## config.mk

```make
export PLATFORM = asap7
export DESIGN_NAME = tone_synthesizer
export DESIGN_NICKNAME = d
export VERILOG_FILES = /design/src/rtl/audio_pkg.sv /design/src/rtl/square_osc.sv /design/src/rtl/tone_synthesizer.sv
export SDC_FILE = /design/constraint.sdc
export NUM_CORES = 1
export LEC_CHECK = 0
export ABC_CLOCK_PERIOD_IN_PS = 550
export BUFFER_PORTS_ARGS = -buffer_cell BUFx4_ASAP7_75t_R
export CORE_MARGIN = 1.5
export CORE_UTILIZATION = 25
export CORNER = WC
export DETAILED_ROUTE_END_ITERATION = 8
export PLACE_DENSITY = 0.6
export SLEW_MARGIN = 20
export SYNTH_ARGS = -nofsm -noshare
export SYNTH_HDL_FRONTEND = slang
export SYNTH_SLANG_ARGS = --single-unit
```

## constraint.sdc

```tcl
# times in ps, capacitances in fF
create_clock -name clk -period 550 [get_ports clk]
set_clock_uncertainty 5 [all_clocks]
set_input_delay 27.5 -clock clk [delete_from_list [all_inputs] [get_ports clk]]
set_output_delay 27.5 -clock clk [all_outputs]
set_load 2 [all_outputs]
```

## src/rtl/audio_pkg.sv

```systemverilog
// Shared audio definitions for the tone synthesizer and the signal analyser.
// Contents:
//   PITCH_*   2-bit pitch class encoding, common to both directions
//   SAMPLE_W  codec sample width
//   state_e   transmit-side handshake FSM states
package audio_pkg;

  localparam logic [1:0] PITCH_LOW    = 2'b00;
  localparam logic [1:0] PITCH_MID    = 2'b01;
  localparam logic [1:0] PITCH_HIGH   = 2'b11;
  localparam logic [1:0] PITCH_SILENT = 2'b10;

  localparam int SAMPLE_W = 24;

  typedef enum logic [1:0] {
    ST_IDLE  = 2'b00,
    ST_GEN   = 2'b01,
    ST_OFFER = 2'b10
  } state_e;

endpackage

```

## src/rtl/square_osc.sv

```systemverilog
// Square-wave oscillator core.
// Holds the sample counter (phase), the half-wave sign (polarity) and the
// pitch class latched at the last half-period boundary.
// Ports:
//   clk, rst   system clock, asynchronous active-high reset
//   step_i     one-cycle strobe, advances the oscillator by one sample
//   pitch_i    requested pitch class, taken only at a half-period boundary
//   mag_i      magnitude of the current sample
//   sample_o   signed sample for the current oscillator state
module square_osc
  import audio_pkg::*;
#(
  parameter int unsigned HALF_LOW  = 120,
  parameter int unsigned HALF_MID  = 60,
  parameter int unsigned HALF_HIGH = 30
) (
  input  logic                clk,
  input  logic                rst,
  input  logic                step_i,
  input  logic [1:0]          pitch_i,
  input  logic [SAMPLE_W-1:0] mag_i,
  output logic [SAMPLE_W-1:0] sample_o
);

  logic [7:0] phase_q, phase_d;
  logic       polarity_q, polarity_d;
  logic [1:0] cur_pitch_q, cur_pitch_d;
  logic [7:0] half_sel;

  always_comb begin
    case (cur_pitch_q)
      PITCH_LOW:  half_sel = 8'(HALF_LOW);
      PITCH_MID:  half_sel = 8'(HALF_MID);
      PITCH_HIGH: half_sel = 8'(HALF_HIGH);
      default:    half_sel = 8'd1;
    endcase
  end

  always_comb begin
    phase_d     = phase_q;
    polarity_d  = polarity_q;
    cur_pitch_d = cur_pitch_q;
    if (step_i) begin
      if (cur_pitch_q == PITCH_SILENT) begin
        // Silence parks the oscillator so the next tone starts positive.
        phase_d     = 8'd0;
        polarity_d  = 1'b0;
        cur_pitch_d = pitch_i;
      end else if (phase_q == half_sel - 8'd1) begin
        phase_d     = 8'd0;
        polarity_d  = (pitch_i == PITCH_SILENT) ? 1'b0 : ~polarity_q;
        cur_pitch_d = pitch_i;
      end else begin
        phase_d = phase_q + 8'd1;
      end
    end
  end

  always_ff @(posedge clk or posedge rst) begin
    if (rst) begin
      phase_q     <= 8'd0;
      polarity_q  <= 1'b0;
      cur_pitch_q <= PITCH_SILENT;
    end else begin
      phase_q     <= phase_d;
      polarity_q  <= polarity_d;
      cur_pitch_q <= cur_pitch_d;
    end
  end

  always_comb begin
    if (cur_pitch_q == PITCH_SILENT)
      sample_o = '0;
    else if (polarity_q)
      sample_o = ~mag_i + {{(SAMPLE_W-1){1'b0}}, 1'b1};
    else
      sample_o = mag_i;
  end

endmodule

```

## src/rtl/tone_synthesizer.sv

```systemverilog
// Square-wave tone generator feeding the codec playback FIFO.
// A GEN cycle loads the next oscillator sample into the output register, an
// OFFER phase holds it with write=1 until the FIFO takes it.
// Ports:
//   clk, reset    system clock, asynchronous active-high reset
//   enable        stream samples while high
//   pitch         00 low, 01 mid, 11 high, 10 silence
//   volumn        1 selects AMP_HI, 0 selects AMP_LO (sampled in GEN)
//   write_ready   FIFO can accept a sample
//   write         left/right hold a valid sample
//   left, right   identical two's-complement samples
module tone_synthesizer
  import audio_pkg::*;
#(
  parameter int unsigned          HALF_LOW  = 120,
  parameter int unsigned          HALF_MID  = 60,
  parameter int unsigned          HALF_HIGH = 30,
  parameter logic [SAMPLE_W-1:0]  AMP_HI    = 24'h3FFFFF,
  parameter logic [SAMPLE_W-1:0]  AMP_LO    = 24'h0FFFFF
) (
  input  logic                clk,
  input  logic                reset,
  input  logic                enable,
  input  logic [1:0]          pitch,
  input  logic                volumn,
  input  logic                write_ready,
  output logic                write,
  output logic [SAMPLE_W-1:0] left,
  output logic [SAMPLE_W-1:0] right
);

  state_e              state_q, state_d;
  logic [SAMPLE_W-1:0] left_q, left_d;
  logic [SAMPLE_W-1:0] mag;
  logic [SAMPLE_W-1:0] osc_sample;
  logic                accept;

  assign accept = (state_q == ST_OFFER) && write_ready;
  assign mag    = volumn ? AMP_HI : AMP_LO;

  square_osc #(
    .HALF_LOW  (HALF_LOW),
    .HALF_MID  (HALF_MID),
    .HALF_HIGH (HALF_HIGH)
  ) u_osc (
    .clk      (clk),
    .rst      (reset),
    .step_i   (accept),
    .pitch_i  (pitch),
    .mag_i    (mag),
    .sample_o (osc_sample)
  );

  always_comb begin
    state_d = state_q;
    left_d  = left_q;
    case (state_q)
      ST_IDLE:  if (enable) state_d = ST_GEN;
      ST_GEN: begin
        left_d  = osc_sample;
        state_d = ST_OFFER;
      end
      ST_OFFER: if (write_ready) state_d = enable ? ST_GEN : ST_IDLE;
      default:  state_d = ST_IDLE;
    endcase
  end

  always_ff @(posedge clk or posedge reset) begin
    if (reset) begin
      state_q <= ST_IDLE;
      left_q  <= '0;
    end else begin
      state_q <= state_d;
      left_q  <= left_d;
    end
  end

  // Decoded from the state register so reset drops write asynchronously.
  assign write = (state_q == ST_OFFER);
  assign left  = left_q;
  assign right = left_q;

endmodule

```

## Yosys cells after proc, flatten, opt, wreduce, memory -nomap -nowiden

Cells that the tools add are included.

- Logic and storage cells: 40
- Register bits: 37

- Add/subtract/negate cells: 3
- Mux-type cells: 15
- Bitwise operators: 2
- Reductions and logical operators: 6
- Equal/unequal tests: 9

Operators with widths:

| operator | count |
|---|---|
| 2-to-1 mux 24 bit | 2 |
| adder 24 x 1 -> 24 bit (second input constant) | 1 |
| inverter 22 -> 24 bit | 1 |
| 2-to-1 mux 22 bit | 1 |
| one-hot mux 7 bit (3 select lines) | 1 |
| 2-to-1 mux 8 bit | 2 |
| adder 8 x 1 -> 8 bit (second input constant) | 1 |
| == test 2 bit (second input constant) | 4 |
| == test 8 bit | 1 |
| 2-to-1 mux 2 bit | 4 |
| subtractor 7 x 1 -> 8 bit (second input constant) | 1 |
| one-hot mux 2 bit (3 select lines) | 1 |
| == test 2 x 1 -> 1 bit (second input constant) | 2 |
| logical NOT 2 bit | 2 |
| 2-to-1 mux 1 bit | 4 |
| != test 2 bit (second input constant) | 2 |
| AND reduction 2 bit | 2 |
| nonzero test 2 bit | 1 |
| logical AND 1 bit | 1 |
| inverter 1 bit | 1 |

## Depth between registers and ports, before layout

Gate-level depths: netlist (run 1).

- Depth in word-level cells: 6
- Gate-level depth with buffers: 7
- Mapped depth without buffers: 5

## Hierarchy

A second synthesis (run 1) with hierarchy kept.

- Cells, all modules: 310
- Area, all modules: 39.585 µm²

By module, submodules not included:

| module | area each (µm²) | sequential area each (µm²) | cells each | times used |
|---|---|---|---|---|
| square_osc | 20.091 | 4.170 | 170 | 1 |
| tone_synthesizer | 19.493 | 9.856 | 140 | 1 |

## Worst setup path after synthesis (run 1)

No wires, ideal clock.

- Path kind: register -> register
- From: register u_osc.phase_q[0]
- To: register u_osc.phase_q[7]
- Buffers on the path: 0
- Arrival time: 386.2 ps
- Setup time: 34.4 ps
- Setup slack: 124.4 ps
- Data required time: 510.6 ps
- Cell stages (with the launch flop): 6
- Path through: DFFASRHQNx1 -> OR3x1 -> OR5x1 -> OR4x1 -> XNOR2x1 -> OA21x2

- Word-level cells in the longest chain between the ends: 3
- Elaborated cells on any way between the ends: 4
- Those cells by class: add/sub: 1; eq/ne: 1; mux: 2

RTL lines:

| what | line | source |
|---|---|---|
| start, declared | square_osc.sv:25 | `logic [7:0] phase_q, phase_d;` |
| start signal, assigned | square_osc.sv:65 | `phase_q <= phase_d;` |
| adder 8 x 1 -> 8 bit or == test 8 bit (tied branches) | square_osc.sv:54, square_osc.sv:49 |  |
| 2-to-1 mux 8 bit (*) | square_osc.sv:49 | `end else if (phase_q == half_sel - 8'd1) begin` |
| 2-to-1 mux 8 bit (*) | square_osc.sv:44 | `if (cur_pitch_q == PITCH_SILENT) begin` |

Every way passes the cells marked *; elsewhere a longest branch is shown, timed or not.
A chain may end at the register's enable or synchronous reset.

## Final worst setup path (run 1)

Ends and elaborated chain as after synthesis.

==> results of run 1 <==
==> stage by stage <==
step / hold slack (ps) / cell area, um^2
3_5_place_dp: 79.2 / 23.1
4_1_cts: 1.63 / 23.5
3_3_place_gp: 78.4 / 23.1
2_1_floorplan: 47.9 / 19.3
5_1_grt: 2.08 / 24.0
6_report: 8.25 / 24.0
==> per-layer routing <==
metal	vias to the layer above	global-route usage	wire length, um
M1	498	-	-
M2	670	0.0841	171
M3	97	0.0516	140
M4	17	0.0185	53
M5	0	0.0100	18
M6	0	0	0
M7	-	0	0
==> cell families (layout without fill, tap and decap cells) <==
| family | after synthesis | after routing | synth area share |
|---|---|---|---|
| simple gates | 35 | 35 | 0.172 |
| buf+inv | 68 | 84 | 0.245 |
| compound gates | 26 | 26 | 0.173 |
| xor+xnor | 7 | 7 | 0.0619 |
| other cells | 1 | 17 | 0.00235 |
| flops | 17 | 17 | 0.346 |
==> registers in the layout, summed over array words and instances (netlist names) <==
signal,count
u_osc.polarity_q,1
u_osc.cur_pitch_q,2
left,4
state_q,2
u_osc.phase_q,8
==> cell usage in the layout, fill, tap and decap left out, types with 2 or more instances in the layout <==
master and n:
BUFx4 55, INVx1 19, DFFASRHQNx1 17, TIEHIx1 17, NAND2x1 10, AO21x1 9
BUFx2 7, AND3x1 6, OR3x1 5, AND2x2 4, XNOR2x2 3, AO211x2 3
OR4x1 3, OA211x2 3, OA21x2 3, OAI22x1 3, XOR2x2 2, OR2x2 2
NOR2x1 2
==> synthesized netlist by cell type (all sizes together), types with 4 or more instances <==
library cell / n
AND2: 4
OR4: 4
DFFASRHQN: 17
AO21: 9
BUF: 49
NAND2: 10
OR3: 5
INV: 19
XNOR2: 4
AND3: 6
==> power groups by stage <==
| stage | Sequential, mW | Combinational [mW] | Clock (mW) |
|---|---|---|---|
| 6_report | 0.0408 | 0.136 | 0.0192 |
| 2_1_floorplan | 0.0394 | 0.102 | 0 |
| 3_3_place_gp | 0.0415 | 0.137 | 0 |
| 5_1_grt | 0.0415 | 0.143 | 0.0207 |
| 4_1_cts | 0.0408 | 0.137 | 0.0197 |
| 3_5_place_dp | 0.0416 | 0.137 | 0 |
==> how the worst max path moves through the flow <==
stage | startpoint | to | slack (ps) | cells past startpoint
after global placement | u_osc.phase_q[0]$_DFFE_PP0P_ | u_osc.phase_q[7]$_DFFE_PP0P_ | 115 | 5
final | u_osc.phase_q[0]$_DFFE_PP0P_ | u_osc.phase_q[7]$_DFFE_PP0P_ | 107 | 5
after global routing | u_osc.phase_q[0]$_DFFE_PP0P_ | u_osc.phase_q[7]$_DFFE_PP0P_ | 99 | 5
after floorplan | u_osc.phase_q[0]$_DFFE_PP0P_ | u_osc.phase_q[7]$_DFFE_PP0P_ | 124 | 5
after detailed placement | u_osc.phase_q[0]$_DFFE_PP0P_ | u_osc.phase_q[7]$_DFFE_PP0P_ | 111 | 5
after CTS | u_osc.phase_q[0]$_DFFE_PP0P_ | u_osc.phase_q[7]$_DFFE_PP0P_ | 109 | 5
==> worst min-delay path, cell delays in order <==
cell and delay [ps]:
BUFx4 29, INVx1 19, AO21x1 35
==> layout make-up <==
cell class	count	area share
multi-input cells	68	0.316
flip-flops and latches	17	0.269
repair buffers	61	0.257
well taps	62	0.0754
inverters	19	0.0347
tie cells	17	0.0310
clock buffers	4	0.0176
==> results.yml, run 1 <==
timing:
  rsz0062_at_grt: "false"
  worst_pin_slew_ps: 163
  slew_violations: 0
  period_minus_slack_ps: 443
  worst_slack_ps: 107
  fin_setup_tns_ps: 0
  fin_crit_sh: 0.805
  max_freq_ghz: 2.26
  finalHoldViolCount: 0
  setup_viol: 0
  slew_headroom: 0.491
clocking:
  cts_made_buffers: 3
  htree_levels: 1
  clockBufferDepth: 2
  hold_buffers: 0
  root_buffer: "BUFx2"
  clk_latency_ps: 67
  clkTransAtPathRegs_ps: 48
  cts_tree: "built"
  cts_resized: 0
  postCtsSetupRepairBufs: 0
  cts.sinks: 17
place:
  place_ws_ps: 111
  dp_cells: 239
  portBuffers: 55
  hpwl_um: 320
  gp_congestion: 0.525
layout:
  fill_cells: 341
  multiInputGateArea_um2: 7.57
  nets: 194
  n_antenna_cell: 0
  drive_gt1_frac: 0.473
  utilization: 0.334
  area_delta_synth_final_pct: 28.9
  layout.cells.non_filler: 248
  regArea_um2: 6.44
global_route:
  grt_max_degree: 39
  grt_usage: 0.0331
  grt_pass1_vias: 1125
  grt_pass1_wl_um: 574
  overflow: 0
worst_setup_path:
  max_stage_delay_ps: 131
  reg2reg_to: "u_osc.phase_q[7]$_DFFE_PP0P_"
  r2r-start: "u_osc.phase_q[0]$_DFFE_PP0P_"
  path_buf_inv: 0
  worstPathCellList: "OR3x1 > OR5x1 > OR4x1 > XNOR2x1 > OA21x2"
  crit_required_ps: 592
  start_kind: "flip-flop"
  crit_type: "flip-flop to flip-flop"
  path_max_fanout: 6
  cp-end-kind: "flip-flop"
  cp_slowest_cell: "DFFASRHQNx1"
  cp_top_family: "simple AND/OR/NAND/NOR gates"
  r2r_slack_ps: 107
  crit_arrival_ps: 485
  reg2reg_depth: 5
power_and_ir_drop:
  clock_power_share: 0.098
  swShare: 0.395
  p_int_uw: 118
  power_uw: 196
  pwr-share-comb: 0.693
  seqPwrFrac: 0.208
  power_density_nw_per_um2: 8160
  p_switching_uw: 77.3
  total_leakage_power_nw: 270
  vdd.ir_drop.worst_v: 0.00211
detailed_routing:
  vias: 1282
  drcViolationCount: 0
  vias_per_cell: 5.17
  wl_um: 384
  drt_iter0_markers: 20
  ant_nets: 0
  dr.pass1.iters: 2
  wl_per_cell_um: 1.55
flow_run:
  maxCapViolCount: 0
status:
  outcome: "finished, final reports clean"
logic_synthesis:
  synth.distinct_cells: 29
  async_flop_share: 1.00
  yosys.area.top_type: "DFFASRHQNx1"
  yosysSeqAreaShare: 0.346
  syn_avg_cell_area_um2: 0.121
  yosysWarnings: 1
  synth_top_area_frac: 0.346
  synthFlopType: "DFFASRHQNx1"
  ys_ff_latch: 17
  synth.area.top_cells: "DFFASRHQNx1, BUFx2, NAND2x1"
  synth_area_um2: 18.6
  synthCells: 154
hold_path:
  min_path_type: "input pin to flip-flop"
  min-delay-start: "write_ready"
  min_path_cells: 3
  hold_path_end: "state_q[1]$_DFFE_PP0P_"
floorplan:
  die_height_um: 11.6
  fp.dieW_um: 11.6
  initial_core_util: 0.259
  fp-row-count: 31
  dieArea_um2: 135
  core_area_um2: 71.9
  io_pins: 56
Note: power is estimated with default switching activity, not from simulation.
==> run 2: changes to the inputs <==
--- a/config.mk
+++ b/config.mk
@@ -5,7 +5,8 @@
 export SDC_FILE = /design/constraint.sdc
 export NUM_CORES = 1
 export LEC_CHECK = 0
-export ABC_CLOCK_PERIOD_IN_PS = 550
+export ABC_AREA = 1
+export ABC_CLOCK_PERIOD_IN_PS = 450
 export BUFFER_PORTS_ARGS = -buffer_cell BUFx4_ASAP7_75t_R
 export CORE_MARGIN = 1.5
 export CORE_UTILIZATION = 25
==> constraint.sdc (replaced) <==
# times in ps, capacitances in fF
create_clock -name clk -period 450 [get_ports clk]
set_clock_uncertainty 5 [all_clocks]
set_input_delay 22.5 -clock clk [delete_from_list [all_inputs] [get_ports clk]]
set_output_delay 22.5 -clock clk [all_outputs]
set_load 2 [all_outputs]
==> results.yml, run 2 <==
status:
  outcome: "finished, final reports clean"
clocking:
  cts.sinks: 17
  clk_latency_ps: 65
  cts_made_buffers: 3
  root_buffer: "BUFx2"
  clockBufferDepth: 2
  cts_resized: 0
  cts_tree: "built"
  clkTransAtPathRegs_ps: 46
  postCtsSetupRepairBufs: 0
  htree_levels: 1
timing:
  slew_violations: 0
  worst_pin_slew_ps: 165
  fin_crit_sh: 0.961
  period_minus_slack_ps: 432
  rsz0062_at_grt: "false"
  max_freq_ghz: 2.31
  finalHoldViolCount: 0
  fin_setup_tns_ps: 0
  slew_headroom: 0.483
  setup_viol: 0
  worst_slack_ps: 17.7
floorplan:
  io_pins: 56
  fp.dieW_um: 11.6
  core_area_um2: 71.9
  die_height_um: 11.6
  initial_core_util: 0.259
  fp-row-count: 31
  dieArea_um2: 135
logic_synthesis:
  ys_top_cells_by_count: "BUFx2, INVx1, DFFASRHQNx1, NAND2x1, NOR2x1"
  synthCells: 155
  synthFlopType: "DFFASRHQNx1"
  synth.area.top_cells: "DFFASRHQNx1, BUFx2, NAND2x1"
  synth.distinct_cells: 24
  yosysSeqAreaShare: 0.346
  synth_top_area_frac: 0.346
  ys_ff_latch: 17
  yosys.area.top_type: "DFFASRHQNx1"
  yosysMostFrequentCell: "BUFx2"
  syn_avg_cell_area_um2: 0.120
  yosysWarnings: 1
  async_flop_share: 1.00
  synth_area_um2: 18.6
place:
  gp_congestion: 0.508
  hpwl_um: 315
  placed_cell_area_um2: 23.9
  place_ws_ps: 19.1
  portBuffers: 55
layout:
  drive_gt1_frac: 0.495
  final_cell_mix: "BUFx4, INVx1, DFFASRHQNx1, TIEHIx1, BUFx2"
  utilization: 0.342
  n_antenna_cell: 0
  regMostFlops: "u_osc.phase_q"
  final_common_cell: "BUFx4"
  nets: 204
  design_area_um2: 24.6
  area_delta_synth_final_pct: 31.9
  largest_reg_flops: 8
global_route:
  overflow: 0
  grt_usage: 0.0324
  grt_max_degree: 39
  grt_pass1_vias: 1108
  grt_pass1_wl_um: 563
detailed_routing:
  wl_per_cell_um: 1.39
  dr.pass1.iters: 2
  vias_per_cell: 4.70
  vias: 1213
  drt_iter0_markers: 16
  wl_um: 359
  drcViolationCount: 0
  ant_nets: 0
power_and_ir_drop:
  vdd.ir_drop.worst_v: 0.00258
  total_leakage_power_nw: 264
  power_density_nw_per_um2: 12200
hold_path:
  min_path_type: "input pin to async pin"
worst_setup_path:
  cp-end-kind: "flip-flop"
  path_max_fanout: 7
  max_stage_delay_ps: 129
  cp_top_family: "flip-flops"
  start_kind: "flip-flop"
  r2r_slack_ps: 18
  cp_slowest_cell: "DFFASRHQNx1"
  crit_required_ps: 487
  worstPathCellList: "INVx4 > NAND2x2 > XOR2x2 > NAND2x1 > INVx1 > AOI21x1 > INVx4 > AOI21x1"
  path_buf_inv: 3
  crit_arrival_ps: 470
  crit_type: "flip-flop to flip-flop"
flow_run:
  maxCapViolCount: 0
## run 2: routing by layer
metal	share of wire	vias to the layer above	wire [um]	track usage
M7	0	-	0	0
M6	0	0	0	0
M5	0.039	0	14	0.0118
M4	0.11	17	38	0.0147
M3	0.39	79	139	0.0518
M2	0.46	626	166	0.0819
M1	-	491	-	-
## run 2: where the power goes
group	leakage, nW	total (mW)	switching (mW)	internal, mW
Clock	3.77	0.0178	0.0107	0.00704
Combinational	221	0.213	0.0977	0.115
Sequential	39.3	0.0677	0.0155	0.0522
Total	264	0.299	0.124	0.174
## run 2: final timing paths
path	start	end	cells past startpoint
worst max-delay path	u_osc.cur_pitch_q[1]$_DFFE_PP1P_	u_osc.cur_pitch_q[1]$_DFFE_PP1P_	8
worst min-delay path	reset	u_osc.cur_pitch_q[1]$_DFFE_PP1P_	4
worst max register to register	u_osc.cur_pitch_q[1]$_DFFE_PP1P_	u_osc.cur_pitch_q[1]$_DFFE_PP1P_	8
worst min register to register	u_osc.phase_q[7]$_DFFE_PP0P_	u_osc.phase_q[7]$_DFFE_PP0P_	3
max in group asynchronous	reset	u_osc.phase_q[7]$_DFFE_PP0P_	5
min in group clk	pitch[0]	u_osc.cur_pitch_q[0]$_DFFE_PP0P_	4
## run 2: timing repair
item	CTS	global route
endpoints found under the hold margin	4	0
hold buffers	5	0
endpoints found under the setup margin	0	0
## run 2: final cells by class
class                      count  area (um^2)
multi-input combinational     70         7.73
fill                         343         47.3
tap                           62         1.81
sequential                    17         6.44
inverter                      22         1.12
clock buffer                   4        0.292
timing repair buffer          66         6.42
tie                           17        0.744
## run 2: logic make-up after synthesis
logic type      count (synthesis)  share of synthesized area
simple gates                   42                      0.232
compound gates                 21                      0.123
buf+inv                        67                      0.236
flops                          17                      0.346
xor+xnor                        7                     0.0603
other cells                     1                    0.00235
## run 2: tightest hold or removal path, stage by stage
cell and delay (ps):
BUFx2 23, BUFx4 37, BUFx2 28, INVx1 17
## run 2: through the flow
step | std cells | power [mW] | hold WS [ps]
floorplan | 171 | 0.230 | 17.4
global placement | 249 | 0.284 | 35.4
detailed placement | 249 | 0.285 | 36.0
CTS | 258 | 0.303 | 8.33
global route | 258 | 0.312 | 5.79
finish | 258 | 0.299 | 8.08
==> run 3: changes to the inputs <==
--- a/config.mk
+++ b/config.mk
@@ -9,10 +9,10 @@
 export ABC_CLOCK_PERIOD_IN_PS = 450
 export BUFFER_PORTS_ARGS = -buffer_cell BUFx4_ASAP7_75t_R
 export CORE_MARGIN = 1.5
-export CORE_UTILIZATION = 25
+export CORE_UTILIZATION = 50
 export CORNER = WC
 export DETAILED_ROUTE_END_ITERATION = 8
-export PLACE_DENSITY = 0.6
+export PLACE_DENSITY = 0.93
 export SLEW_MARGIN = 20
 export SYNTH_ARGS = -nofsm -noshare
 export SYNTH_HDL_FRONTEND = slang
==> results.yml, run 3 (synthesis results as in run 2) <==
place:
  place_ws_ps: 15.3
  placed_cell_area_um2: 23.3
  gp_congestion: 0.519
  hpwl_um: 309
  dp_cells: 230
  portBuffers: 55
clocking:
  cts.sinks: 17
  clockBufferDepth: 2
  root_buffer: "BUFx2"
  cts_tree: "built"
  htree_levels: 1
  cts_made_buffers: 3
  clk_latency_ps: 67
  clkTransAtPathRegs_ps: 45
global_route:
  grt_use_m4: 0.0235
  overflow: 0
  grt_usage: 0.0561
  grt-busiest-layer: "M2"
  grt_pass1_vias: 1220
  grt_pass1_wl_um: 568
  grt_max_degree: 39
  use_m2: 0.114
  use_m3: 0.110
layout:
  area_delta_synth_final_pct: 28.7
  fill_cells: 185
  utilization: 0.667
  regMostFlops: "u_osc.phase_q"
  design_area_um2: 24.0
  drive_gt1_frac: 0.492
  final_cell_mix: "BUFx4, INVx1, DFFASRHQNx1, TIEHIx1, BUFx2"
  n_antenna_cell: 0
  largest_reg_flops: 8
  layout.cells.non_filler: 239
  nets: 203
  final_common_cell: "BUFx4"
timing:
  setup_viol: 0
  slew_violations: 0
  finalHoldViolCount: 0
  fin_hold_ws_ps: 8.48
  slew_headroom: 0.494
  worst_pin_slew_ps: 162
  worst_slack_ps: 16.1
  period_minus_slack_ps: 434
  fin_crit_sh: 0.964
  rsz0062_at_grt: "false"
  max_freq_ghz: 2.30
  fin_setup_tns_ps: 0
floorplan:
  initial_core_util: 0.518
  fp-row-count: 22
  fp.dieW_um: 9.10
  dieArea_um2: 82.8
  io_pins: 56
  core_area_um2: 35.9
  die_height_um: 9.10
worst_setup_path:
  worstPathCellList: "INVx4 > NAND2x2 > XOR2x2 > NAND2x1 > INVx1 > AOI21x1 > INVx4 > AOI21x1"
  crit_arrival_ps: 473
  crit_type: "flip-flop to flip-flop"
  crit_required_ps: 489
  path_max_fanout: 7
  max_stage_delay_ps: 132
  start_kind: "flip-flop"
  cp_slowest_cell: "DFFASRHQNx1"
  cp-end-kind: "flip-flop"
  r2r_slack_ps: 16
detailed_routing:
  vias_per_cell: 5.15
  wl_per_cell_um: 1.52
  wl_um: 364
  drt_iter0_markers: 12
  ant_nets: 0
  dr.pass1.iters: 3
  vias: 1232
  drcViolationCount: 0
power_and_ir_drop:
  power_uw: 299
  total_leakage_power_nw: 263
  power_density_nw_per_um2: 12500
  vdd.ir_drop.worst_v: 0.00268
status:
  outcome: "finished, final reports clean"
hold_path:
  min_path_type: "input pin to flip-flop"
flow_run:
  maxCapViolCount: 0
run 3: changes by cell type in the layout (fill, tap and decap cells not counted):
cell,delta
BUFx2,-1
run 3: worst max-delay path, delay by kind of cell, from the launching register on:
kind / cells / cell delay (ps)
flip-flops: 1 / 132
buffers and inverters: 3 / 84
AO/OA/AOI/OAI: 2 / 83
AND/OR/NAND/NOR: 2 / 56
XOR/XNOR: 1 / 49
run 3: layout make-up:
type | count | area, um^2 | area share
Sequential cell | 17 | 6.44 | 0.269
Tie cell | 17 | 0.744 | 0.0310
Inverter | 22 | 1.12 | 0.0469
Timing Repair Buffer | 65 | 6.34 | 0.265
Tap cell | 44 | 1.28 | 0.0536
Multi-Input combinational cell | 70 | 7.73 | 0.323
Clock buffer | 4 | 0.292 | 0.0122
run 3: final timing paths:
check,start,to,cells past startpoint
max,u_osc.cur_pitch_q[1]$_DFFE_PP1P_,u_osc.cur_pitch_q[1]$_DFFE_PP1P_,8
min,enable,state_q[0]$_DFFE_PP0P_,2
max reg2reg,u_osc.cur_pitch_q[1]$_DFFE_PP1P_,u_osc.cur_pitch_q[1]$_DFFE_PP1P_,8
min reg2reg,u_osc.phase_q[7]$_DFFE_PP0P_,u_osc.phase_q[7]$_DFFE_PP0P_,3
max in group asynchronous,reset,u_osc.phase_q[7]$_DFFE_PP0P_,5
min in group asynchronous,reset,left[0]$_DFFE_PP0P_,4
run 3: what timing repair did:
item / 4_1_cts / 5_1_grt
hold buffers: 4 / 1
setup buffers: 0 / 0
gates resized for setup: 0 / 0
endpoints found under the hold margin: 10 / 4
run 3: per-layer routing:
| metal | part of all wire | routed length, um | up-vias |
|---|---|---|---|
| M4 | 0.15 | 54 | 19 |
| M5 | 0.041 | 15 | 0 |
| M2 | 0.37 | 134 | 640 |
| M6 | 0 | 0 | 0 |
| M7 | 0 | 0 | - |
| M1 | - | - | 489 |
| M3 | 0.44 | 161 | 84 |
run 3: power by group:
part	internal (mW)	switching (mW)	total [mW]
logic	0.115	0.0980	0.213
clock network	0.00703	0.0108	0.0178
registers	0.0522	0.0158	0.0681
